Note: the PDK is modified. The flow below ran on ASAP7 with modified .lib files, in which the cells' delays, pin capacitances and power were randomly rescaled. The results are therefore not those of the original ASAP7. The other PDK files (.lef, .gds, wire RC) are unchanged.

`src/rtl/k2_program_system.sv`:
```
// K2 core wrapped with a writable program RAM, a run-control FSM and a change-triggered Ro trace FIFO.
// Trace entries appear one cycle after capture; a full FIFO drops captures and raises sticky overflow.

// Tiny K2-style core: LDI/ADD/OUT/JMP/JC over Ra, Rb, Ro with a 4-bit program counter.
// One instruction per cycle; no backpressure, held in async reset while rst_n is low.
module K2_processor #(
  parameter int BITS = 8
) (
  input  logic            clk,
  input  logic            rst_n,
  input  logic [7:0]      instruction_data,
  output logic [3:0]      ProgramAddress,
  output logic [BITS-1:0] Ro
);
  logic [BITS-1:0] ra, rb;
  logic            carry;
  logic [BITS:0]   sum;

  assign sum = {1'b0, ra} + {1'b0, rb};

  always_ff @(posedge clk or negedge rst_n) begin
    if (!rst_n) begin
      ProgramAddress <= '0;
      ra             <= '0;
      rb             <= '0;
      Ro             <= '0;
      carry          <= 1'b0;
    end else begin
      ProgramAddress <= ProgramAddress + 4'd1;
      case (instruction_data[7:6])
        2'b00: Ro <= instruction_data[4] ? rb : ra;
        2'b01: begin
          if (instruction_data[5]) rb <= sum[BITS-1:0];
          else                     ra <= sum[BITS-1:0];
          carry <= sum[BITS];
        end
        2'b10: begin
          if (instruction_data[4]) rb <= BITS'(instruction_data[3:0]);
          else                     ra <= BITS'(instruction_data[3:0]);
        end
        default: begin
          // bit 4 selects the carry-conditional form
          if (!instruction_data[4] || carry) ProgramAddress <= instruction_data[3:0];
        end
      endcase
    end
  end
endmodule

// Generic first-word-fall-through FIFO with synchronous clear.
// Data visible one cycle after write; wr_rdy stays high when full if a read happens the same cycle.
module fifo #(
  parameter int WIDTH = 8,
  parameter int DEPTH = 16
) (
  input  logic             clk,
  input  logic             rst,
  input  logic             clr,
  input  logic             wr_vld,
  input  logic [WIDTH-1:0] wr_dat,
  output logic             wr_rdy,
  output logic             rd_vld,
  output logic [WIDTH-1:0] rd_dat,
  input  logic             rd_rdy
);
  localparam int AW = $clog2(DEPTH);

  logic [WIDTH-1:0] mem [DEPTH];
  logic [AW:0]      wr_ptr, rd_ptr;
  logic             full, empty, do_wr, do_rd;

  assign empty  = (wr_ptr == rd_ptr);
  assign full   = (wr_ptr[AW] != rd_ptr[AW]) && (wr_ptr[AW-1:0] == rd_ptr[AW-1:0]);
  assign rd_vld = !empty;
  assign rd_dat = mem[rd_ptr[AW-1:0]];
  assign do_rd  = rd_rdy && !empty;
  assign wr_rdy = !full || do_rd;
  assign do_wr  = wr_vld && wr_rdy;

  always_ff @(posedge clk or posedge rst) begin
    if (rst) begin
      wr_ptr <= '0;
      rd_ptr <= '0;
    end else if (clr) begin
      wr_ptr <= '0;
      rd_ptr <= '0;
    end else begin
      if (do_wr) wr_ptr <= wr_ptr + (AW+1)'(1);
      if (do_rd) rd_ptr <= rd_ptr + (AW+1)'(1);
    end
  end

  always_ff @(posedge clk) begin
    if (do_wr && !clr) mem[wr_ptr[AW-1:0]] <= wr_dat;
  end
endmodule

// Run-control top: IDLE/RUN/DONE, core released only in RUN, Ro changes pushed to the trace FIFO.
// Trace latency one cycle; trace_ready backpressure fills the FIFO, then captures drop with overflow set.
module k2_program_system #(
  parameter int BITS        = 8,
  parameter int ADDR_W      = 4,
  parameter int TRACE_DEPTH = 16,
  parameter int CYCLE_W     = 16
) (
  input  logic               clk,
  input  logic               rst,
  input  logic               prog_we,
  input  logic [ADDR_W-1:0]  prog_addr,
  input  logic [7:0]         prog_data,
  input  logic               start,
  input  logic               stop,
  input  logic [CYCLE_W-1:0] max_cycles,
  output logic               busy,
  output logic               done,
  output logic [BITS-1:0]    Ro,
  output logic [CYCLE_W-1:0] cycle_count,
  output logic [BITS-1:0]    trace_data,
  output logic               trace_valid,
  input  logic               trace_ready,
  output logic               trace_overflow
);
  typedef enum logic [1:0] {IDLE, RUN, DONE} state_t;

  state_t              state, state_n;
  logic [7:0]          prog_mem [2**ADDR_W];
  logic                core_rst_n;
  logic [3:0]          core_addr;
  logic [BITS-1:0]     core_ro, last_ro;
  logic                first_q, launch, capture, trace_wr_rdy;
  logic [CYCLE_W-1:0]  max_q;

  always_ff @(posedge clk) begin
    if (prog_we && state != RUN) prog_mem[prog_addr] <= prog_data;
  end

  K2_processor #(.BITS(BITS)) u_core (
    .clk              (clk),
    .rst_n            (core_rst_n),
    .instruction_data (prog_mem[ADDR_W'(core_addr)]),
    .ProgramAddress   (core_addr),
    .Ro               (core_ro)
  );

  always_comb begin
    state_n = state;
    launch  = 1'b0;
    case (state)
      IDLE, DONE: begin
        if (start) begin
          state_n = RUN;
          launch  = 1'b1;
        end
      end
      RUN: begin
        if (stop || (max_q != '0 && cycle_count + CYCLE_W'(1) == max_q)) state_n = DONE;
      end
      default: state_n = IDLE;
    endcase
  end

  assign busy    = (state == RUN);
  assign done    = (state == DONE);
  assign capture = (state == RUN) && (first_q || core_ro != last_ro);

  always_ff @(posedge clk or posedge rst) begin
    if (rst) begin
      state          <= IDLE;
      core_rst_n     <= 1'b0;
      cycle_count    <= '0;
      max_q          <= '0;
      first_q        <= 1'b0;
      last_ro        <= '0;
      Ro             <= '0;
      trace_overflow <= 1'b0;
    end else begin
      state      <= state_n;
      core_rst_n <= (state_n == RUN);
      if (launch) begin
        cycle_count    <= '0;
        max_q          <= max_cycles;
        first_q        <= 1'b1;
        trace_overflow <= 1'b0;
      end else if (state == RUN) begin
        if (cycle_count != '1) cycle_count <= cycle_count + CYCLE_W'(1);
        first_q <= 1'b0;
        if (capture) begin
          last_ro <= core_ro;
          Ro      <= core_ro;
        end
        if (capture && !trace_wr_rdy) trace_overflow <= 1'b1;
      end
    end
  end

  fifo #(.WIDTH(BITS), .DEPTH(TRACE_DEPTH)) u_trace (
    .clk    (clk),
    .rst    (rst),
    .clr    (launch),
    .wr_vld (capture),
    .wr_dat (core_ro),
    .wr_rdy (trace_wr_rdy),
    .rd_vld (trace_valid),
    .rd_dat (trace_data),
    .rd_rdy (trace_ready)
  );
endmodule

```
`config.mk`:
```
export PLATFORM = asap7
export DESIGN_NAME = k2_program_system
export DESIGN_NICKNAME = d
export VERILOG_FILES = /design/src/rtl/k2_program_system.sv
export SDC_FILE = /design/constraint.sdc
export NUM_CORES = 1
export LEC_CHECK = 0
export BC_NLDM_LIB_FILES = /design/modified/asap7sc7p5t_AO_RVT_FF_nldm_211120.lib /design/modified/asap7sc7p5t_INVBUF_RVT_FF_nldm_220122.lib /design/modified/asap7sc7p5t_OA_RVT_FF_nldm_211120.lib /design/modified/asap7sc7p5t_SIMPLE_RVT_FF_nldm_211120.lib /design/modified/asap7sc7p5t_SEQ_RVT_FF_nldm_220123.lib
export BUFFER_PORTS_ARGS = -buffer_cell BUFx4_ASAP7_75t_R
export CORE_AREA = 2 2 30.3 16.4
export CORNER = BC
export CTS_CLUSTER_DIAMETER = 15
export DETAILED_ROUTE_END_ITERATION = 16
export DIE_AREA = 0 0 32.3 18.4
export PLACE_DENSITY_LB_ADDON = 0.08
export SLEW_MARGIN = 10
export SYNTH_ARGS = -nofsm -noshare
export SYNTH_HDL_FRONTEND = slang
export SYNTH_SLANG_ARGS = --single-unit
```
`constraint.sdc`:
```
# times in ps, capacitances in fF
create_clock -name clk -period 1197 [get_ports clk]
set_clock_uncertainty 15 [all_clocks]
set_input_delay 0 -clock clk [delete_from_list [all_inputs] [get_ports clk]]
set_output_delay 0 -clock clk [all_outputs]
set_load 3 [all_outputs]
```
`asap7_excerpts/config.mk`:
```
# Some lines of asap7/config.mk
# The design's config.mk overrides what is set with ?=.
export DONT_USE_CELLS          = *x1p*_ASAP7* *xp*_ASAP7*
export DONT_USE_CELLS          += SDF* ICG*
export PLACE_DENSITY ?= 0.60
export MIN_ROUTING_LAYER       ?= M2
export MIN_CLK_ROUTING_LAYER   ?= M4
export MAX_ROUTING_LAYER       ?= M7
```
`asap7_excerpts/tech.lef`:
```
# Some lines of asap7/lef/asap7_tech_1x_201209.lef
LAYER M1
  TYPE ROUTING ;
  DIRECTION VERTICAL ;
  PITCH 0.036 ;
  WIDTH 0.018 ;
END M1
LAYER M2
  TYPE ROUTING ;
  DIRECTION HORIZONTAL ;
  WIDTH 0.018 ;
  PITCH 0.045 0.036 ;
END M2
LAYER M3
  TYPE ROUTING ;
  DIRECTION VERTICAL ;
  PITCH 0.036 ;
  WIDTH 0.018 ;
END M3
LAYER M4
  TYPE ROUTING ;
  DIRECTION HORIZONTAL ;
  PITCH 0.048 ;
  WIDTH 0.024 ;
END M4
LAYER M5
  TYPE ROUTING ;
  DIRECTION VERTICAL ;
  PITCH 0.048 ;
  WIDTH 0.024 ;
END M5
LAYER M6
  TYPE ROUTING ;
  DIRECTION HORIZONTAL ;
  PITCH 0.064 ;
  WIDTH 0.032 ;
END M6
LAYER M7
  TYPE ROUTING ;
  DIRECTION VERTICAL ;
  PITCH 0.064 ;
  WIDTH 0.032 ;
  TYPE ROUTING ;
  DIRECTION VERTICAL ;
END M7
# Some lines of asap7/lef/asap7sc7p5t_28_R_1x_220121a.lef
SITE asap7sc7p5t
  CLASS CORE ;
  SIZE 0.054 BY 0.270 ;
END asap7sc7p5t
```
`asap7_excerpts/setRC.tcl`:
```
# Some lines of asap7/setRC.tcl
# kohm/um and fF/um, for estimates until the routed wires are extracted.
set_layer_rc -layer M2 -resistance 4.62311E-02 -capacitance 1.84542E-01
set_layer_rc -layer M3 -resistance 3.63251E-02 -capacitance 1.53955E-01
set_layer_rc -layer M4 -resistance 2.03083E-02 -capacitance 1.89434E-01
set_layer_rc -layer M5 -resistance 1.93005E-02 -capacitance 1.71593E-01
set_layer_rc -layer M6 -resistance 1.18619E-02 -capacitance 1.76146E-01
set_layer_rc -layer M7 -resistance 1.25311E-02 -capacitance 1.47030E-01
set_wire_rc -signal -resistance 3.23151E-02 -capacitance 1.73323E-01
set_wire_rc -clock -resistance 5.13971E-02 -capacitance 1.44549E-01
```
`asap7_excerpts/modified/cells.lib`:
```
/* Modified .lib (not the original ASAP7 values) */
/* An excerpt, not the whole library; the values are the modified ones that the flow read. Cells:
   for some kinds of gate, the type with the most total area after synthesis of the first run. It
   also covers part of the worst setup path after synthesis of the first run. Delay tables are given
   for some arcs of that path, cut to the rows and columns near its slews and loads. Where several
   tables fit an arc's edges, the slowest sets its delay; tables that set no delay on this path are
   left out. The other tables are samples, cut to their first index points. Units and nominal
   conditions, the same in each file, are given once. Other cells, attributes and tables are
   omitted. */
/* /design/modified/asap7sc7p5t_AO_RVT_FF_nldm_211120.lib (modified) */
library (asap7sc7p5t_AO_RVT_FF_nldm_211120) {
  delay_model : table_lookup;
  capacitive_load_unit (1,ff);
  leakage_power_unit : "1pW";
  time_unit : "1ps";
  voltage_unit : "1V";
  input_threshold_pct_fall : 50;
  input_threshold_pct_rise : 50;
  nom_voltage : 0.77;
  output_threshold_pct_fall : 50;
  output_threshold_pct_rise : 50;
  slew_lower_threshold_pct_fall : 10;
  slew_lower_threshold_pct_rise : 10;
  slew_upper_threshold_pct_fall : 90;
  slew_upper_threshold_pct_rise : 90;
  lu_table_template (delay_template_7x7_x1) {
    variable_1 : input_net_transition;
    variable_2 : total_output_net_capacitance;
  }
  power_lut_template (power_template_7x7_x1) {
    variable_1 : input_transition_time;
    variable_2 : total_output_net_capacitance;
  }
  cell (AO21x1_ASAP7_75t_R) {
    area : 0.08748;
    leakage_power () {
      value : 77.9143;
    }
    pin (Y) {
      direction : output;
      function : "(A1 * A2) + (B)";
      max_capacitance : 46.08;
      timing () {
        related_pin : "A1";
        timing_sense : positive_unate;
        timing_type : combinational;
        cell_rise (delay_template_7x7_x1) {
          index_1 ("5, 10");
          index_2 ("0.72, 1.44");
          values ( \
            "20.3041, 24.0497", \
            "21.7498, 25.5016" \
          );
        }
      }
      internal_power () {
        related_pin : "B";
        when : "(!A1 * !A2)";
        rise_power (power_template_7x7_x1) {
          index_1 ("5, 10");
          index_2 ("0.72, 1.44, 2.88");
          values ( \
            "0.190581, 0.199547, 0.207323", \
            "0.18143, 0.188808, 0.196856" \
          );
        }
      }
    }
    pin (A1) {
      direction : input;
      capacitance : 0.713009;
    }
    pin (A2) {
      direction : input;
      capacitance : 0.729299;
    }
    pin (B) {
      direction : input;
      capacitance : 0.729632;
    }
  }
}
/* /design/modified/asap7sc7p5t_INVBUF_RVT_FF_nldm_220122.lib (modified) */
library (asap7sc7p5t_INVBUF_RVT_FF_nldm_211120) {
  lu_table_template (delay_template_7x7_x1) {
    variable_1 : input_net_transition;
    variable_2 : total_output_net_capacitance;
  }
  cell (BUFx2_ASAP7_75t_R) {
    area : 0.0729;
    leakage_power () {
      value : 53.9267;
    }
    pin (Y) {
      direction : output;
      function : "A";
      max_capacitance : 92.16;
    }
    pin (A) {
      direction : input;
      capacitance : 0.657828;
    }
  }
  cell (BUFx3_ASAP7_75t_R) {
    area : 0.08748;
    pin (Y) {
      direction : output;
      function : "A";
      max_capacitance : 92.16;
      timing () {
        related_pin : "A";
        timing_sense : positive_unate;
        timing_type : combinational;
        cell_fall (delay_template_7x7_x1) {
          index_1 ("5, 10, 20, 40");
          index_2 ("5.76, 11.52, 23.04");
          values ( \
            "28.8787, 37.2747, 53.158", \
            "31.6932, 40.0925, 55.9998", \
            "37.093, 45.5147, 61.4093", \
            "45.55, 54.1375, 70.1075" \
          );
        }
      }
    }
    pin (A) {
      direction : input;
      capacitance : 0.790605;
    }
  }
  cell (INVx1_ASAP7_75t_R) {
    area : 0.04374;
    leakage_power () {
      value : 35.8778;
    }
    pin (Y) {
      direction : output;
      function : "!A";
      max_capacitance : 46.08;
    }
    pin (A) {
      direction : input;
      capacitance : 0.820459;
    }
  }
  cell (INVx2_ASAP7_75t_R) {
    area : 0.05832;
    pin (Y) {
      direction : output;
      function : "!A";
      max_capacitance : 92.16;
      timing () {
        related_pin : "A";
        timing_sense : negative_unate;
        timing_type : combinational;
        cell_fall (delay_template_7x7_x1) {
          index_1 ("40, 80, 160");
          index_2 ("1.44, 2.88, 5.76, 11.52, 23.04, 46.08, 92.16");
          values ( \
            "11.2892, 16.1636, 23.5218, 34.5402, 52.2921, 86.1647, 154.486", \
            "13.9484, 20.415, 30.1946, 45.2558, 67.6276, 102.713, 171.021", \
            "16.7562, 25.3215, 38.41, 58.2714, 88.3725, 133.74, 204.934" \
          );
        }
      }
    }
    pin (A) {
      direction : input;
      capacitance : 1.58454;
    }
  }
}
/* /design/modified/asap7sc7p5t_OA_RVT_FF_nldm_211120.lib (modified) */
library (asap7sc7p5t_OA_RVT_FF_nldm_211120) {
  lu_table_template (delay_template_7x7_x1) {
    variable_1 : input_net_transition;
    variable_2 : total_output_net_capacitance;
  }
  cell (OA211x2_ASAP7_75t_R) {
    area : 0.11664;
    leakage_power () {
      value : 80.2051;
    }
    pin (Y) {
      direction : output;
      function : "(A1 * B * C) + (A2 * B * C)";
      max_capacitance : 92.16;
    }
    pin (A1) {
      direction : input;
      capacitance : 0.535754;
    }
    pin (A2) {
      direction : input;
      capacitance : 0.564715;
    }
    pin (B) {
      direction : input;
      capacitance : 0.432647;
    }
    pin (C) {
      direction : input;
      capacitance : 0.442788;
    }
  }
  cell (OA21x2_ASAP7_75t_R) {
    area : 0.10206;
    pin (Y) {
      direction : output;
      function : "(A1 * B) + (A2 * B)";
      max_capacitance : 92.16;
      timing () {
        related_pin : "B";
        timing_sense : positive_unate;
        timing_type : combinational;
        when : "(A1 * !A2)";
        cell_rise (delay_template_7x7_x1) {
          index_1 ("20, 40");
          index_2 ("1.44, 2.88");
          values ( \
            "17.985, 20.4034", \
            "20.6273, 23.1088" \
          );
        }
      }
    }
    pin (A1) {
      direction : input;
      capacitance : 0.612173;
    }
    pin (A2) {
      direction : input;
      capacitance : 0.642005;
    }
    pin (B) {
      direction : input;
      capacitance : 0.629958;
    }
  }
}
/* /design/modified/asap7sc7p5t_SIMPLE_RVT_FF_nldm_211120.lib (modified) */
library (asap7sc7p5t_SIMPLE_RVT_FF_nldm_250407) {
  lu_table_template (delay_template_7x7) {
    variable_1 : input_net_transition;
    variable_2 : total_output_net_capacitance;
  }
  power_lut_template (power_template_7x7) {
    variable_1 : input_transition_time;
    variable_2 : total_output_net_capacitance;
  }
  cell (AND2x2_ASAP7_75t_R) {
    area : 0.08748;
    cell_leakage_power : 81.3367;
    leakage_power () {
      value : 81.3367;
    }
    pin (Y) {
      direction : output;
      function : "(A * B)";
      max_capacitance : 92.16;
    }
    pin (A) {
      direction : input;
      capacitance : 0.735185;
    }
    pin (B) {
      direction : input;
      capacitance : 0.750114;
    }
  }
  cell (AND3x1_ASAP7_75t_R) {
    area : 0.08748;
    pin (Y) {
      direction : output;
      function : "(A * B * C)";
      max_capacitance : 46.08;
      timing () {
        related_pin : "B";
        timing_sense : positive_unate;
        timing_type : combinational;
        cell_fall (delay_template_7x7) {
          index_1 ("10, 20");
          index_2 ("0.72, 1.44, 2.88");
          values ( \
            "15.1186, 17.4512, 21.7009", \
            "18.3486, 20.7393, 25.0403" \
          );
        }
      }
    }
    pin (A) {
      direction : input;
      capacitance : 0.849319;
    }
    pin (B) {
      direction : input;
      capacitance : 0.796181;
    }
    pin (C) {
      direction : input;
      capacitance : 0.839042;
    }
  }
  cell (FAx1_ASAP7_75t_R) {
    area : 0.20412;
    cell_leakage_power : 81.4408;
    leakage_power () {
      value : 81.4408;
    }
    pin (CON) {
      direction : output;
      function : "(!A * !B) + (!A * !CI) + (!B * !CI)";
      max_capacitance : 46.08;
      timing () {
        related_pin : "A";
        timing_sense : negative_unate;
        timing_type : combinational;
        cell_rise (delay_template_7x7) {
          index_1 ("5, 10");
          index_2 ("0.72, 1.44, 2.88");
          values ( \
            "14.1866, 18.0043, 25.5557", \
            "15.5544, 19.3849, 26.9588" \
          );
        }
      }
    }
    pin (SN) {
      direction : output;
      function : "(A * B * !CI) + (A * !B * CI) + (!A * B * CI) + (!A * !B * !CI)";
      max_capacitance : 46.08;
    }
    pin (A) {
      direction : input;
      capacitance : 2.84016;
    }
    pin (B) {
      direction : input;
      capacitance : 3.11635;
    }
    pin (CI) {
      direction : input;
      capacitance : 2.29529;
    }
  }
  cell (NAND2x1_ASAP7_75t_R) {
    area : 0.08748;
    cell_leakage_power : 39.4323;
    leakage_power () {
      value : 39.4323;
    }
    pin (Y) {
      direction : output;
      function : "(!A) + (!B)";
      max_capacitance : 46.08;
      timing () {
        related_pin : "B";
        timing_sense : negative_unate;
        timing_type : combinational;
        cell_rise (delay_template_7x7) {
          index_1 ("20, 40, 80, 160, 320");
          index_2 ("0.72, 1.44, 2.88, 5.76, 11.52");
          values ( \
            "13.1605, 16.8204, 22.6169, 32.7741, 52.7923", \
            "17.4619, 22.2569, 29.8666, 41.7713, 61.9013", \
            "23.907, 30.2207, 40.1963, 55.9548, 80.0001", \
            "33.867, 41.9901, 55.2752, 76.0143, 107.784", \
            "49.9787, 60.7296, 77.9822, 105.483, 147.748" \
          );
        }
      }
      internal_power () {
        related_pin : "B";
        rise_power (power_template_7x7) {
          index_1 ("5, 10, 20");
          index_2 ("0.72, 1.44");
          values ( \
            "0.362589, 0.396427", \
            "0.330702, 0.36006", \
            "0.31943, 0.336993" \
          );
        }
      }
    }
    pin (A) {
      direction : input;
      capacitance : 1.30557;
    }
    pin (B) {
      direction : input;
      capacitance : 1.30747;
    }
  }
  cell (NOR2x1_ASAP7_75t_R) {
    area : 0.08748;
    cell_leakage_power : 25.6888;
    leakage_power () {
      value : 25.6888;
    }
    pin (Y) {
      direction : output;
      function : "(!A * !B)";
      max_capacitance : 46.08;
      timing () {
        related_pin : "A";
        timing_sense : negative_unate;
        timing_type : combinational;
        cell_rise (delay_template_7x7) {
          index_1 ("5, 10");
          index_2 ("0.72, 1.44, 2.88");
          values ( \
            "10.5712, 13.5144, 19.2709", \
            "12.47, 15.5072, 21.2925" \
          );
        }
      }
    }
    pin (A) {
      direction : input;
      capacitance : 1.35091;
    }
    pin (B) {
      direction : input;
      capacitance : 1.3692;
    }
  }
  cell (OR3x1_ASAP7_75t_R) {
    area : 0.08748;
    cell_leakage_power : 64.798;
    leakage_power () {
      value : 64.798;
    }
    pin (Y) {
      direction : output;
      function : "(A) + (B) + (C)";
      max_capacitance : 46.08;
      timing () {
        related_pin : "A";
        timing_sense : positive_unate;
        timing_type : combinational;
        cell_rise (delay_template_7x7) {
          index_1 ("5, 10, 20");
          index_2 ("0.72, 1.44");
          values ( \
            "11.2836, 13.6347", \
            "12.8732, 15.2272", \
            "15.0444, 17.4323" \
          );
        }
      }
    }
    pin (A) {
      direction : input;
      capacitance : 0.875951;
    }
    pin (B) {
      direction : input;
      capacitance : 0.821671;
    }
    pin (C) {
      direction : input;
      capacitance : 0.865999;
    }
  }
  cell (TIEHIx1_ASAP7_75t_R) {
    area : 0.04374;
    cell_leakage_power : 0.544853;
    leakage_power () {
      value : 0.544853;
    }
    pin (H) {
      direction : output;
      function : "1";
    }
  }
  cell (XNOR2x2_ASAP7_75t_R) {
    area : 0.16038;
    cell_leakage_power : 165.171;
    leakage_power () {
      value : 165.171;
    }
    pin (Y) {
      direction : output;
      function : "(A * B) + (!A * !B)";
      max_capacitance : 92.16;
      timing () {
        related_pin : "A";
        timing_sense : non_unate;
        timing_type : combinational;
        cell_rise (delay_template_7x7) {
          index_1 ("5, 10");
          index_2 ("1.44, 2.88");
          values ( \
            "35.0427, 38.8746", \
            "36.9953, 40.8363" \
          );
        }
      }
    }
    pin (A) {
      direction : input;
      capacitance : 1.3528;
    }
    pin (B) {
      direction : input;
      capacitance : 1.26792;
    }
  }
}
/* /design/modified/asap7sc7p5t_SEQ_RVT_FF_nldm_220123.lib (modified) */
library (asap7sc7p5t_SEQ_RVT_FF_nldm_220123) {
  lu_table_template (delay_template_7x7) {
    variable_1 : input_net_transition;
    variable_2 : total_output_net_capacitance;
  }
  power_lut_template (passive_power_template_7x1) {
    variable_1 : input_transition_time;
  }
  cell (DFFASRHQNx1_ASAP7_75t_R) {
    area : 0.37908;
    pin (QN) {
      direction : output;
      function : "IQN";
      max_capacitance : 46.08;
      timing () {
        related_pin : "CLK";
        timing_sense : non_unate;
        timing_type : rising_edge;
        cell_rise (delay_template_7x7) {
          index_1 ("5, 10");
          index_2 ("1.44, 2.88, 5.76");
          values ( \
            "61.5232, 70.3842, 85.0948", \
            "63.8415, 72.7068, 87.4143" \
          );
        }
      }
    }
    pin (CLK) {
      direction : input;
      capacitance : 0.513215;
    }
    pin (D) {
      direction : input;
      capacitance : 0.635898;
    }
    pin (RESETN) {
      direction : input;
      capacitance : 0.818967;
    }
    pin (SETN) {
      direction : input;
      capacitance : 1.18775;
    }
    ff (IQN,IQNN) {
      clear : "!SETN";
      clocked_on : "CLK";
      next_state : "!D";
      preset : "!RESETN";
    }
  }
  cell (DFFHQNx1_ASAP7_75t_R) {
    area : 0.2916;
    leakage_power () {
      value : 153.712;
    }
    pin (QN) {
      direction : output;
      function : "IQN";
      max_capacitance : 46.08;
    }
    pin (CLK) {
      direction : input;
      capacitance : 0.53245;
      internal_power () {
        when : "(!D * !QN)";
        fall_power (passive_power_template_7x1) {
          index_1 ("5, 10, 20");
          values ( \
            "1.32119, 1.31052, 1.30103" \
          );
        }
      }
    }
    pin (D) {
      direction : input;
      capacitance : 0.633777;
    }
    ff (IQN,IQNN) {
      clocked_on : "CLK";
      next_state : "!D";
    }
  }
}
```
# results with the modified .lib
# ---- Word-level counts from Yosys, hierarchy flattened
# Memories as Yosys holds them, arrays and structs flattened.
# Index checks and enable logic that the tools add are counted.
dict set report word_totals {
  ff_bits 84
  mem_bits_rw 256
  input_bits 34
  out_inout_bits 36
  wordCells 101
  memories 2
}
dict set report op_classes {
  addsub 5
  n_eq_ne 16
  muxes 30
  n_bitwise 1
  reduce_logical 33
}
# name depth word_bits read_ports rd_ports_with_merged_regs wr line_no
set mem_list {}
lappend mem_list {prog_mem 16 8 1 0 1 126} ;# logic [7:0] prog_mem [2**ADDR_W];
lappend mem_list {u_trace.mem 16 8 1 0 1 68} ;# logic [WIDTH-1:0] mem [DEPTH];
# cell count
set op_table {}
lappend op_table {{$mux W16} 3}
lappend op_table {{$mux W8} 5}
lappend op_table {{$pmux W8 S2} 2}
lappend op_table {{$mux W5} 4}
lappend op_table {{$add A16 B1 Y16 const B} 1}
lappend op_table {{$eq A16 B16 Y1} 1}
lappend op_table {{$ne A16 B16 Y1 const B} 1}
lappend op_table {{$reduce_bool A16 Y1} 1}
lappend op_table {{$reduce_bool A2 Y1} 6}
lappend op_table {{$mux W1} 11}
lappend op_table {{$add A5 B1 Y5 const B} 2}
lappend op_table {{$add A8 B8 Y9} 1}
lappend op_table {{$reduce_and A3 Y1} 3}
lappend op_table {{$logic_and A1 B1 Y1} 8}
lappend op_table {{$mux W4} 2}
lappend op_table {{$ne A8 B8 Y1} 1}
lappend op_table {{$eq A2 B1 Y1 const B} 3}
lappend op_table {{$ne A2 B1 Y1 const B} 3}
lappend op_table {{$eq A5 B5 Y1} 1}
lappend op_table {{$logic_not A1 Y1} 5}
lappend op_table {{$add A4 B1 Y4 const B} 1}
lappend op_table {{$eq A2 B2 Y1 const B} 2}
lappend op_table {{$eq A4 B4 Y1} 1}
lappend op_table {{$logic_not A2 Y1} 2}
lappend op_table {{other kinds (9)} 15}

# ---- Depth between registers and ports, before layout
# Gate-level depths: netlist of the first run.
dict set report depth {
  depth_word 9
  ltp_mapped 15
  mapped_depth_nobuf 15
}

# ---- Cells and area by module
# From an unflattened synthesis of the first run, not the netlist that was laid out.
dict set report unflattened {
  hier_cells 2022
  hier_area_um2 258.124
}
# module instances cells_per_inst area_each_um2 seq_area_each_um2
set modules_own_cells {}
lappend modules_own_cells {k2_program_system 1 985 125.607 54.004}
lappend modules_own_cells {fifo 1 816 102.716 41.116}
lappend modules_own_cells {K2_processor 1 221 29.802 10.993}

# ---- Worst setup path after synthesis of the first run
# OpenSTA, ideal clock, no wires.
dict set report synth_timing {
  kind {reg-to-reg}
  startpoint {reg state[0]}
  endpoint {mem u_trace.mem[15][6]}
  setup_time_ps 22.9
  t_arrival_ps 467.5
  required_ps 1159.1
  slack_ps 691.6
  stages_incl_launch_ff 12
  n_path_buf 3
  synth_period_minus_slack_ps 505.4
  cell_sequence {DFFASRHQNx1 > INVx2 > NAND2x1 > INVx2 > OA31x2 > AND3x1 > BUFx3 > AND3x1 > BUFx3 > BUFx3 > NAND2x1 > OA21x2}
}
dict set report synth_via {
  elab_chain_len 7
  elab_cells_between_ends 11
}
# element line_no
set synth_rtl {}
lappend synth_rtl {{start: declaration} 125} ;# state_t state, state_n;
lappend synth_rtl {{start signal: assignment} 177} ;# state <= state_n;
lappend synth_rtl {{$eq A2 B2 Y1 or $logic_not A2 Y1 (tied branches)} 148} ;# case (state)
lappend synth_rtl {{$reduce_or A2 Y1} 148}
lappend synth_rtl {{$mux W1} 148}
lappend synth_rtl {{$logic_not A1 Y1} 94} ;# if (do_wr && !clr) mem[wr_ptr[AW-1:0]] <= wr_dat;
lappend synth_rtl {{$logic_and A1 B1 Y1 *} 94}
lappend synth_rtl {{$mux W1 *} 94}
lappend synth_rtl {{$mux W1 (not written as such) *} 94}
lappend synth_rtl {{end: declaration} 68}
# Mark *: on every way between the ends. The rest lies on a longest branch, timed or not.

# ---- Final worst setup path of the first run
dict set report layout_timing {
  startpoint {reg state[0]}
  endpoint {reg u_trace.wr_ptr[4]}
}
dict set report layout_via {
  elab_chain_len 4
  elab_cells_between_ends 9
}
# element line_no
set layout_rtl {}
lappend layout_rtl {{$eq A2 B2 Y1 (tied with other cells)} 148}
lappend layout_rtl {{$reduce_or A2 Y1 or $logic_and A1 B1 Y1 (tied branches)} {148, 164}}
lappend layout_rtl {{$mux W1 or $logic_and A1 B1 Y1 (tied branches)} {148, 78}}
lappend layout_rtl {{$mux W5 or $reduce_bool A2 Y1 (tied branches)} --}
lappend layout_rtl {{end signal: assignment} 88} ;# if (do_wr) wr_ptr <= wr_ptr + (AW+1)'(1);
lappend layout_rtl {{end: declaration} 69} ;# logic [AW:0] wr_ptr, rd_ptr;
# Several ways; a longest one is shown, not always the timed one.
# A chain may end at the register's enable or synchronous reset.

# ---- Cells and area after synthesis of the first run, for the excerpt's cell types
# cell_type count total_area_um2
set synth_cells_by_type {}
lappend synth_cells_by_type {DFFHQNx1 256 74.650}
lappend synth_cells_by_type {DFFASRHQNx1 83 31.464}
lappend synth_cells_by_type {NAND2x1 198 17.321}
lappend synth_cells_by_type {AO21x1 184 16.096}
lappend synth_cells_by_type {NOR2x1 145 12.685}
lappend synth_cells_by_type {OA211x2 106 12.364}
lappend synth_cells_by_type {AND2x2 137 11.985}
lappend synth_cells_by_type {OA21x2 117 11.941}
lappend synth_cells_by_type {BUFx2 111 8.092}
lappend synth_cells_by_type {INVx1 164 7.173}
lappend synth_cells_by_type {OR3x1 78 6.823}
lappend synth_cells_by_type {XNOR2x2 38 6.094}
lappend synth_cells_by_type {AND3x1 39 3.412}
lappend synth_cells_by_type {BUFx3 31 2.712}
lappend synth_cells_by_type {FAx1 5 1.021}
lappend synth_cells_by_type {INVx2 3 0.175}
lappend synth_cells_by_type {TIEHIx1 1 0.044}
lappend synth_cells_by_type {{other types (28)} 265 33.971}
lappend synth_cells_by_type {total 1961 258.022}

# ---- Cell delays on the worst setup path before layout of the first run
# OpenSTA, ideal clock, no wires.
dict set report synth_path_start {
  kind {reg-to-reg}
  launch_clock_arrival_ps 0.0
}
# cell_type pins edge_in_out in_slew_ps load_fF arc_delay_ps
set synth_path_arcs {}
lappend synth_path_arcs {DFFASRHQNx1 {CLK -> QN} {rise -> rise} 0.0 4.31 75.4}
lappend synth_path_arcs {INVx2 {A -> Y} {rise -> fall} 54.1 26.35 62.6}
lappend synth_path_arcs {NAND2x1 {B -> Y} {fall -> rise} 92.5 10.03 77.8}
lappend synth_path_arcs {INVx2 {A -> Y} {rise -> fall} 101.0 4.60 28.1}
lappend synth_path_arcs {OA31x2 {B1 -> Y} {fall -> fall} 38.1 3.58 32.1}
lappend synth_path_arcs {AND3x1 {B -> Y} {fall -> fall} 14.9 0.79 16.9}
lappend synth_path_arcs {BUFx3 {A -> Y} {fall -> fall} 8.5 8.88 35.4}
lappend synth_path_arcs {AND3x1 {C -> Y} {fall -> fall} 31.0 0.79 22.3}
lappend synth_path_arcs {BUFx3 {A -> Y} {fall -> fall} 9.5 10.51 38.4}
lappend synth_path_arcs {BUFx3 {A -> Y} {fall -> fall} 35.6 7.75 46.6}
lappend synth_path_arcs {NAND2x1 {B -> Y} {fall -> rise} 29.2 0.63 14.6}
lappend synth_path_arcs {OA21x2 {B -> Y} {rise -> rise} 24.7 0.63 17.2}
dict set report synth_path_end {
  t_arrival_ps 467.5
  required_ps 1159.1
  slack_ps 691.6
}

# results with the modified .lib
==> results.json, run 1 <==
{
  "ir_worst_vdd_mv": 4.43,
  "fin_crit_ps": 652,
  "maxSlewHeadroom": 0.205,
  "status": "finished, final reports clean",
  "ys_seq_area_frac": 0.411,
  "nets": 2207,
  "gr-total-overflow": 0,
  "finalSetupTns_ps": 0,
  "critPathMaxFanout": 31,
  "gp_congestion": 0.565,
  "startpoint_type": "flop",
  "netlist_area_um2": 258,
  "power.switching_mw": 1.05,
  "fin_hold_ws_ps": 4.70,
  "vias": 17520,
  "vias_per_cell": 7.59,
  "fmaxAchievable_mhz": 1530,
  "crit_chain": "INVx2, NAND2x1, INVx2, OA31x2, AND3x1, AND3x1, XNOR2x2, AND2x2",
  "maxCapViolCount": 0,
  "leakagePower_nw": 142,
  "power_frac_comb": 0.461,
  "endpoint_kind": "flop",
  "root_buffer": "BUFx8",
  "dieArea_um2": 594,
  "initial_core_util": 0.651,
  "core-area_um2": 397,
  "cts.clk_slew.worst_paths_ps": 30,
  "tightestPinTransition_ps": 254,
  "critPathArrivalTime_ps": 745,
  "p_sw_frac": 0.300,
  "synth_top_area_frac": 0.289,
  "power_density_mw_per_mm2": 12400,
  "slowest_delay_ps": 95,
  "track_usage": 0.103,
  "drt-total-wl_um": 5150,
  "dp_hpwl_um": 3260,
  "row_count": 52,
  "synth_cell_type_count": 45,
  "cp.buffers_inverters": 2,
  "firstDrtPassIters": 4,
  "io_pins": 70,
  "cts_made_buffers": 16,
  "drc": 0,
  "yosysWarnings": 1,
  "post_drt_wl_per_cell_um": 2.23,
  "drive_gt1_frac": 0.343,
  "drt-initial-drc-count": 556,
  "port_buffers": 69,
  "critPathLaunch": "state[0]$_DFF_PP0_",
  "report.final.slew_viol_count": 0,
  "yosysTopAreaCell": "DFFHQNx1",
  "clkSinkCount": 339,
  "die_h_um": 18.4,
  "clkPwrFrac": 0.093,
  "syn_to_final_growth_pct": 8.77,
  "cts_setup_buffers": 0,
  "setup-violations-final": 0,
  "ctsHoldBuffers": 177,
  "grt_pass1_wl_um": 8180,
  "grt_pass1_vias": 15916,
  "cts_tree": "built",
  "hold_path_class": "in -> reg",
  "insertion_delay_ps": 128,
  "postSynthAreaPerCell_um2": 0.132,
  "ant_nets": 0,
  "intPower_mw": 2.44,
  "path_class": "reg -> reg",
  "finalHoldViolations": 0,
  "grt_max_degree": 83,
  "rsz0062_at_grt": "no",
  "synthFlopType": "DFFHQNx1",
  "r2r_slack_ps": 545,
  "htreeDepth": 1,
  "synth_seq_cells": 339,
  "r2r-start": "state[0]$_DFF_PP0_",
  "die_w_um": 32.3,
  "final_cell_mix": "256 x DFFHQNx1, 197 x NAND2x1, 184 x AO21x1",
  "synth_cells": 1961,
  "synth.area.top_cells": "DFFHQNx1 29%, DFFASRHQNx1 12%, NAND2x1 6.7%, AO21x1 6.2%, NOR2x1 4.9%",
  "mostFrequentLayoutCell": "DFFHQNx1",
  "worst_hold_startpoint": "prog_data[7]",
  "diodes": 0,
  "clock_path_buffers": 3,
  "p_seq_frac": 0.446,
  "period_share": 0.545,
  "crit_family": "simple AND/OR/NAND/NOR gates",
  "required_ps": 1290,
  "synthArstFlopShare": 0.245,
  "slowest_stage": "DFFASRHQNx1"
}
## synthesized netlist by cell type (3+ instances only)
library cell and count:
OA21x2 117, DFFASRHQNx1 83, AO22x1 6, INVx2 3, AO32x1 4, OAI21x1 29, XNOR2x2 38, AOI221x1 8
OR5x1 4, AO21x1 184, INVx1 164, AO221x1 5, AND4x1 22, AOI22x1 3, BUFx12f 3, BUFx6f 6
BUFx2 111, AND2x2 137, OR3x2 4, OR4x1 13, NOR3x1 7, OR3x1 78, OA211x2 106, AND3x1 39
AO31x2 9, NAND2x1 198, BUFx3 31, XOR2x2 14, FAx1 5, AND5x1 8, AOI21x1 85, NOR2x1 145
OR2x2 21, DFFHQNx1 256
## cell families after synthesis
family                     after synthesis  share of synthesized area
DFF                                    339                      0.411
other                                    1                   0.000170
AOI/OAI and AO/OA                      563                      0.237
adders and majority gates                7                    0.00497
xor gates and xnor gates                52                     0.0323
and+or+nand+nor                        679                      0.236
buffers and inverters                  320                     0.0777
## metal layers
metal	wire, um	vias to the layer above	GRT usage
M1	-	6856	-
M2	1960	9679	0.246
M3	2620	882	0.220
M4	446	99	0.0152
M5	117	2	0.0150
M6	0	2	0
M7	6	-	0
## registers in the layout, indices dropped and copies added, names as in the netlist
signal                 flops
cycle_count               16
first_q                    1
last_ro                    8
max_q                     16
prog_mem                 128
state                      2
trace_overflow             1
u_core.ProgramAddress      4
u_core.Ro                  8
u_core.carry               1
u_core.ra                  8
u_core.rb                  8
u_trace.mem              128
u_trace.rd_ptr             5
u_trace.wr_ptr             5
## worst reg2reg max path, stage by stage, from the launching register on
cell and delay (ps):
DFFASRHQNx1 95, INVx2 77, NAND2x1 84, INVx2 68, OA31x2 52, AND3x1 66
AND3x1 90, XNOR2x2 67, AND2x2 20
## area by class of cell
| class | count | area (um2) |
|---|---|---|
| Inverter | 167 | 7.36 |
| Tie cell | 83 | 3.63 |
| Clock inverter | 7 | 0.831 |
| Sequential cell | 339 | 106 |
| Multi-Input combinational cell | 1301 | 132 |
| Timing Repair Buffer | 260 | 21.4 |
| Clock buffer | 21 | 5.63 |
| Tap cell | 131 | 3.82 |
| Fill cell | 2114 | 116 |
## stage by stage
stage | std cells | setup slack [ps] | utilization | instance area [um2] | power (mW)
after global routing | 2309 | 523 | 0.708 | 281 | 3.57
final | 2309 | 545 | 0.708 | 281 | 3.49
after CTS | 2309 | 552 | 0.708 | 281 | 3.48
after floorplan | 2043 | 692 | - | 262 | 3.02
after detailed placement | 2104 | 556 | 0.659 | 261 | 3.15
after global placement | 2104 | 559 | 0.659 | 261 | 3.14
## final timing paths
path,cells after the start,endpoint
max in group asynchronous,1,u_core.ProgramAddress[0]$_DFF_PN0_
worst min register to register,1,u_trace.mem[10][5]$_DFFE_PP_
worst min-delay path,5,prog_mem[9][7]$_DFFE_PP_
min in group asynchronous,8,cycle_count[4]$_DFFE_PP0P_
worst max-delay path,8,u_trace.wr_ptr[4]$_DFFE_PP0P_
worst max register to register,8,u_trace.wr_ptr[4]$_DFFE_PP0P_
## power groups by stage
stage          sequential [mW]  clock [mW]  combinational (mW)
4_1_cts                   1.55       0.327                1.60
3_3_place_gp              1.59           0                1.55
5_1_grt                   1.57       0.339                1.67
2_1_floorplan             1.54           0                1.49
6_report                  1.56       0.326                1.61
3_5_place_dp              1.59           0                1.56
No activity file was read; power rests on OpenSTA's default activity.
==> inputs of run 2 (changes only) <==
ABC_AREA = 1   (was default)
CORE_AREA = 2 2 30.9 16.7   (was 2 2 30.3 16.4)
DIE_AREA = 0 0 32.9 18.7   (was 0 0 32.3 18.4)
clock period = 620 ps   (was 1197 ps; I/O delays follow)
# results with the modified .lib
==> run 2 against run 1 <==
Against the previous run:
- non-clock buffer count grew 7
- first-iteration DRC count fell by 27%
- via count increased by 1.2%
- final cell count increased by 1.9%
- clock power grew 100%
- synthesized cell count increased by 2.0%
- critical path depth down 1
- largest power group unchanged
==> results.json, run 2 <==
{
  "status": "finished, final reports clean",
  "cts_resized": 0,
  "firstDrtPassIters": 4,
  "dieArea_um2": 615,
  "vias": 17728,
  "finalSetupTns_ps": 0,
  "tightestPinTransition_ps": 266,
  "post_drt_wl_per_cell_um": 2.25,
  "postSynthAreaPerCell_um2": 0.128,
  "gp_congestion": 0.566,
  "leakagePower_nw": 129,
  "synth_cell_type_count": 40,
  "cts_setup_buffers": 0,
  "setup-violations-final": 0,
  "endpoint_kind": "output port",
  "dp_hpwl_um": 3480,
  "synth_commonest_cells": "315 x NAND2x1, 256 x DFFHQNx1, 251 x INVx1",
  "row_count": 53,
  "required_ps": 605,
  "critPathArrivalTime_ps": 542,
  "ir_worst_vdd_mv": 8.30,
  "slowest_stage": "BUFx3",
  "drt-total-wl_um": 5290,
  "final_cell_mix": "315 x NAND2x1, 256 x DFFHQNx1, 250 x AO21x1",
  "startpoint_type": "flop",
  "track_usage": 0.102,
  "cts_made_buffers": 16,
  "drt-initial-drc-count": 407,
  "grt_max_degree": 68,
  "synthArstFlopShare": 0.245,
  "dp_cells": 2153,
  "io_pins": 70,
  "grt_pass1_vias": 15616,
  "yosysMostFrequentCell": "NAND2x1",
  "rsz0062_at_grt": "no",
  "clkSinkCount": 339,
  "clock_path_buffers": 3,
  "diodes": 0,
  "fin_crit_ps": 557,
  "die_h_um": 18.7,
  "crit_family": "buffers and inverters",
  "crit_chain": "BUFx3, AO21x1, AO21x1, NAND2x1, OAI21x1, OAI22x1, BUFx4",
  "critPathMaxFanout": 64,
  "yosysWarnings": 1,
  "core-area_um2": 413,
  "worst_slack_ps": 62.9,
  "synth_cells": 2001,
  "synth_top_area_frac": 0.292,
  "hold_path_class": "in -> reg",
  "port_buffers": 69,
  "report.final.slew_viol_count": 0,
  "ctsHoldBuffers": 171,
  "fill_cells": 2235,
  "grt_pass1_wl_um": 8280,
  "multi_input_area_um2": 124,
  "gr-total-overflow": 0,
  "layout.cells.non_filler": 2352,
  "ys_seq_area_frac": 0.415,
  "insertion_delay_ps": 129,
  "htreeDepth": 1,
  "drive_gt1_frac": 0.265,
  "root_buffer": "BUFx8",
  "nets": 2248,
  "syn_to_final_growth_pct": 8.57,
  "maxCapViolCount": 0,
  "mostFrequentLayoutCell": "NAND2x1",
  "netlist_area_um2": 256,
  "regArea_um2": 106,
  "period_share": 0.899,
  "maxSlewHeadroom": 0.169,
  "power_density_mw_per_mm2": 20700,
  "cp.buffers_inverters": 2,
  "slowest_delay_ps": 109,
  "synthFlopType": "DFFHQNx1",
  "cp_common_cell": "AO21x1",
  "finalHoldViolations": 0,
  "path_class": "reg -> out",
  "cts.clk_slew.worst_paths_ps": 33,
  "initial_core_util": 0.620,
  "drc": 0,
  "synth_seq_cells": 339,
  "vias_per_cell": 7.54,
  "fmaxAchievable_mhz": 1800,
  "cts_tree": "built",
  "yosysTopAreaCell": "DFFHQNx1",
  "place_ws_ps": 91.6,
  "die_w_um": 32.9,
  "ant_nets": 0,
  "synth.area.top_cells": "DFFHQNx1 29%, DFFASRHQNx1 12%, NAND2x1 11%, AO21x1 8.5%, OAI21x1 8.5%"
}
run 2: cell count changes after synthesis, moves of 66 or more:
cell,change
AOI21x1,-81
OA211x2,-92
AO21x1,+66
OR3x1,-74
NOR2x1,-85
OAI21x1,+158
INVx1,+87
OA21x2,+82
NAND2x1,+117
AND2x2,-108
run 2: kinds of logic (layout without fill, tap and decap cells):
group,count (synthesis),after routing,synth area share
compound gates,698,698,0.282
xor+xnor,21,21,0.0132
fa+ha+maj,6,6,0.00450
buf+inv,417,553,0.101
flops,339,339,0.415
other cells,1,83,0.000171
simple gates,519,519,0.185
run 2: final timing paths:
check                                                    from                            endpoint  slack [ps]  cells past startpoint
setup reg to reg           u_core.ProgramAddress[0]$_DFF_PN0_            u_core.ra[7]$_DFFE_PN0P_          75                     12
setup / recovery                u_trace.rd_ptr[0]$_DFFE_PP0P_                       trace_data[2]          63                      7
hold reg to reg                      prog_mem[7][5]$_DFFE_PP_            prog_mem[7][5]$_DFFE_PP_          49                      2
min in group asynchronous                                 rst               max_q[14]$_DFFE_PP0P_          20                      7
hold / removal                                   prog_data[4]            prog_mem[5][4]$_DFFE_PP_           6                      6
max in group asynchronous                  state[0]$_DFF_PP0_  u_core.ProgramAddress[2]$_DFF_PN0_         381                      2
run 2: stage by stage:
step / utilization / hold slack (ps) / area, um2 / total power [mW]
after floorplan: - / -14.7 / 259 / 4.83
after CTS: 0.673 / 0.638 / 278 / 5.75
after global placement: 0.626 / 22.4 / 258 / 5.08
final: 0.673 / 5.96 / 278 / 5.75
after global routing: 0.673 / 3.22 / 278 / 5.89
after detailed placement: 0.626 / 22.4 / 258 / 5.09
run 2: where the power goes:
group,internal [mW],switching (mW),leakage [nW]
logic,1.43,1.28,77.1
clock network,0.351,0.306,4.19
registers,2.17,0.218,47.3
total,3.95,1.80,129
run 2: routing by layer:
metal	routed length, um	GRT usage	up-vias
M1	-	-	6851
M2	2050	0.247	9819
M3	2660	0.219	954
M4	445	0.0136	104
M5	130	0.0135	0
M6	0	0	0
M7	0	0	-
run 2: cell type report:
cell class                 instances  share of cell area
multi-input combinational       1244               0.446
sequential                       339               0.382
timing repair buffer             267              0.0790
inverter                         258              0.0414
clock buffer                      23              0.0222
tap                              133              0.0140
tie                               83              0.0131
clock inverter                     5             0.00241
run 2: tightest hold or removal path: stages:
cell and delay, ps:
BUFx2 18, BUFx2 23, BUFx2 23, BUFx4 32
BUFx2 49, OA21x2 24
==> inputs of run 3 (changes only) <==
CORE_AREA = 1 1 29.9 15.7   (was 2 2 30.9 16.7)
DIE_AREA = 0 0 30.9 16.7   (was 0 0 32.9 18.7)
GPL_TIMING_DRIVEN = 0   (was default)
clock period = 580 ps   (was 620 ps; I/O delays follow)
# results with the modified .lib
==> run 3 against run 2 <==
Against the previous run:
- register-to-register slack worse by 56 ps
- sequential cell count stayed put
- worst setup slack lost 44 ps
- count of clock-buffer cells in the layout rose by 1
- clock power grew 5.5%
- design area increased by 4.3%
- final cell count is 5.7% higher
==> results.json, run 3 (synthesis results as in run 2) <==
{
  "status": "finished, final reports clean",
  "dieArea_um2": 516,
  "ctsHoldBuffers": 175,
  "ant_nets": 0,
  "maxSlewHeadroom": 0.438,
  "rsz0062_at_grt": "no",
  "leakagePower_nw": 138,
  "io_pins": 70,
  "hold_path_class": "in -> reg",
  "finalHoldViolations": 0,
  "nets": 2380,
  "root_buffer": "BUFx8",
  "clkSinkCount": 339,
  "grt_pass1_vias": 17000,
  "gp_congestion": 0.614,
  "report.final.slew_viol_count": 0,
  "cts_setup_buffers": 0,
  "mostFrequentLayoutCell": "NAND2x1",
  "crit_family": "buffers and inverters",
  "core-area_um2": 420,
  "postLayoutCoreUtil": 0.689,
  "slowest_stage": "DFFASRHQNx1",
  "maxCapViolCount": 0,
  "fmaxAchievable_mhz": 1780,
  "grt_pass1_wl_um": 9660,
  "tightestPinTransition_ps": 180,
  "die_w_um": 30.9,
  "slowest_delay_ps": 93,
  "cp_common_cell": "BUFx2",
  "insertion_delay_ps": 129,
  "track_usage": 0.149,
  "cts.clk_slew.worst_paths_ps": 32,
  "setup-violations-final": 0,
  "clock_path_buffers": 3,
  "fin_hold_ws_ps": 6.37,
  "gr-total-overflow": 0,
  "finalSetupTns_ps": 0,
  "grt_max_degree": 33,
  "crit_chain": "INVx2, AND2x4, INVx4, NAND2x1, BUFx2, OR5x1, BUFx2, BUFx3, BUFx2, NAND2x1, OA21x2, BUFx2",
  "cts_tree": "built",
  "cts_resized": 0,
  "htreeDepth": 1,
  "startpoint_type": "flop",
  "cts_made_buffers": 16,
  "drc": 0,
  "fin_crit_ps": 561,
  "ir_worst_vdd_mv": 7.41,
  "vias_per_cell": 7.88,
  "cp.buffers_inverters": 7,
  "post_drt_wl_per_cell_um": 2.61,
  "critPathMaxFanout": 32,
  "dp_hpwl_um": 4850,
  "drt-total-wl_um": 6500,
  "final_area_um2": 290,
  "syn_to_final_growth_pct": 13.3,
  "critPathArrivalTime_ps": 667,
  "power_density_mw_per_mm2": 21900,
  "die_h_um": 16.7,
  "row_count": 54,
  "required_ps": 685,
  "endpoint_kind": "flop",
  "vias": 19594,
  "port_buffers": 63,
  "period_share": 0.968,
  "firstDrtPassIters": 4,
  "path_class": "reg -> reg",
  "drt-initial-drc-count": 420,
  "place_area_um2": 270,
  "final_cell_mix": "315 x NAND2x1, 256 x BUFx2, 256 x DFFHQNx1",
  "initial_core_util": 0.609,
  "diodes": 0,
  "drive_gt1_frac": 0.306
}
run 3: changes by cell type in the layout (fill, tap and decap cells not counted), sizes merged:
cell / previous run / this run
BUF: 290 / 423
INV: 262 / 261
run 3: cell type report:
| class | count | area, um2 |
|---|---|---|
| Buffer | 159 | 14.3 |
| Clock buffer | 24 | 6.12 |
| Clock inverter | 4 | 0.525 |
| Fill cell | 2144 | 131 |
| Inverter | 258 | 11.5 |
| Multi-Input combinational cell | 1244 | 124 |
| Sequential cell | 339 | 106 |
| Tap cell | 136 | 3.97 |
| Tie cell | 83 | 3.63 |
| Timing Repair Buffer | 240 | 19.7 |
run 3: worst min-delay path, cell delays in order:
cell and delay, ps:
BUFx2 19, BUFx2 25, BUFx2 24, BUFx4 32, BUFx2 26, AO21x1 25
BUFx2 24
run 3: final timing paths:
| path | slack (ps) | from | cells past startpoint | to |
|---|---|---|---|---|
| max | 19 | state[0]$_DFF_PP0_ | 12 | prog_mem[15][3]$_DFFE_PP_ |
| min | 6 | max_cycles[5] | 7 | max_q[5]$_DFFE_PP0P_ |
| max reg2reg | 19 | state[0]$_DFF_PP0_ | 12 | prog_mem[15][3]$_DFFE_PP_ |
| min reg2reg | 49 | prog_mem[11][0]$_DFFE_PP_ | 2 | prog_mem[11][0]$_DFFE_PP_ |
| max in group asynchronous | 381 | rst | 10 | cycle_count[4]$_DFFE_PP0P_ |
| min in group asynchronous | 23 | rst | 8 | last_ro[2]$_DFFE_PP0P_ |
run 3: layer usage:
metal	wire, um	GRT usage
M6	0	0
M2	2610	0.420
M5	94	0.0131
M3	2490	0.238
M7	0	0
M4	1310	0.0692
run 3: per-stage QoR:
step,std cells,setup slack (ps),power (mW)
final,2487,18.7,6.34
after CTS,2487,28.7,6.30
after floorplan,2083,112,5.16
after global placement,2282,58.4,5.58
after global routing,2487,6.52,6.46
after detailed placement,2284,52.6,5.61
run 3: power breakdown:
part | leakage, nW | switching [mW] | internal [mW]
clock network | 4.02 | 0.325 | 0.368
registers | 47.3 | 0.199 | 2.32
logic | 87.1 | 1.53 | 1.60
total | 138 | 2.06 | 4.28
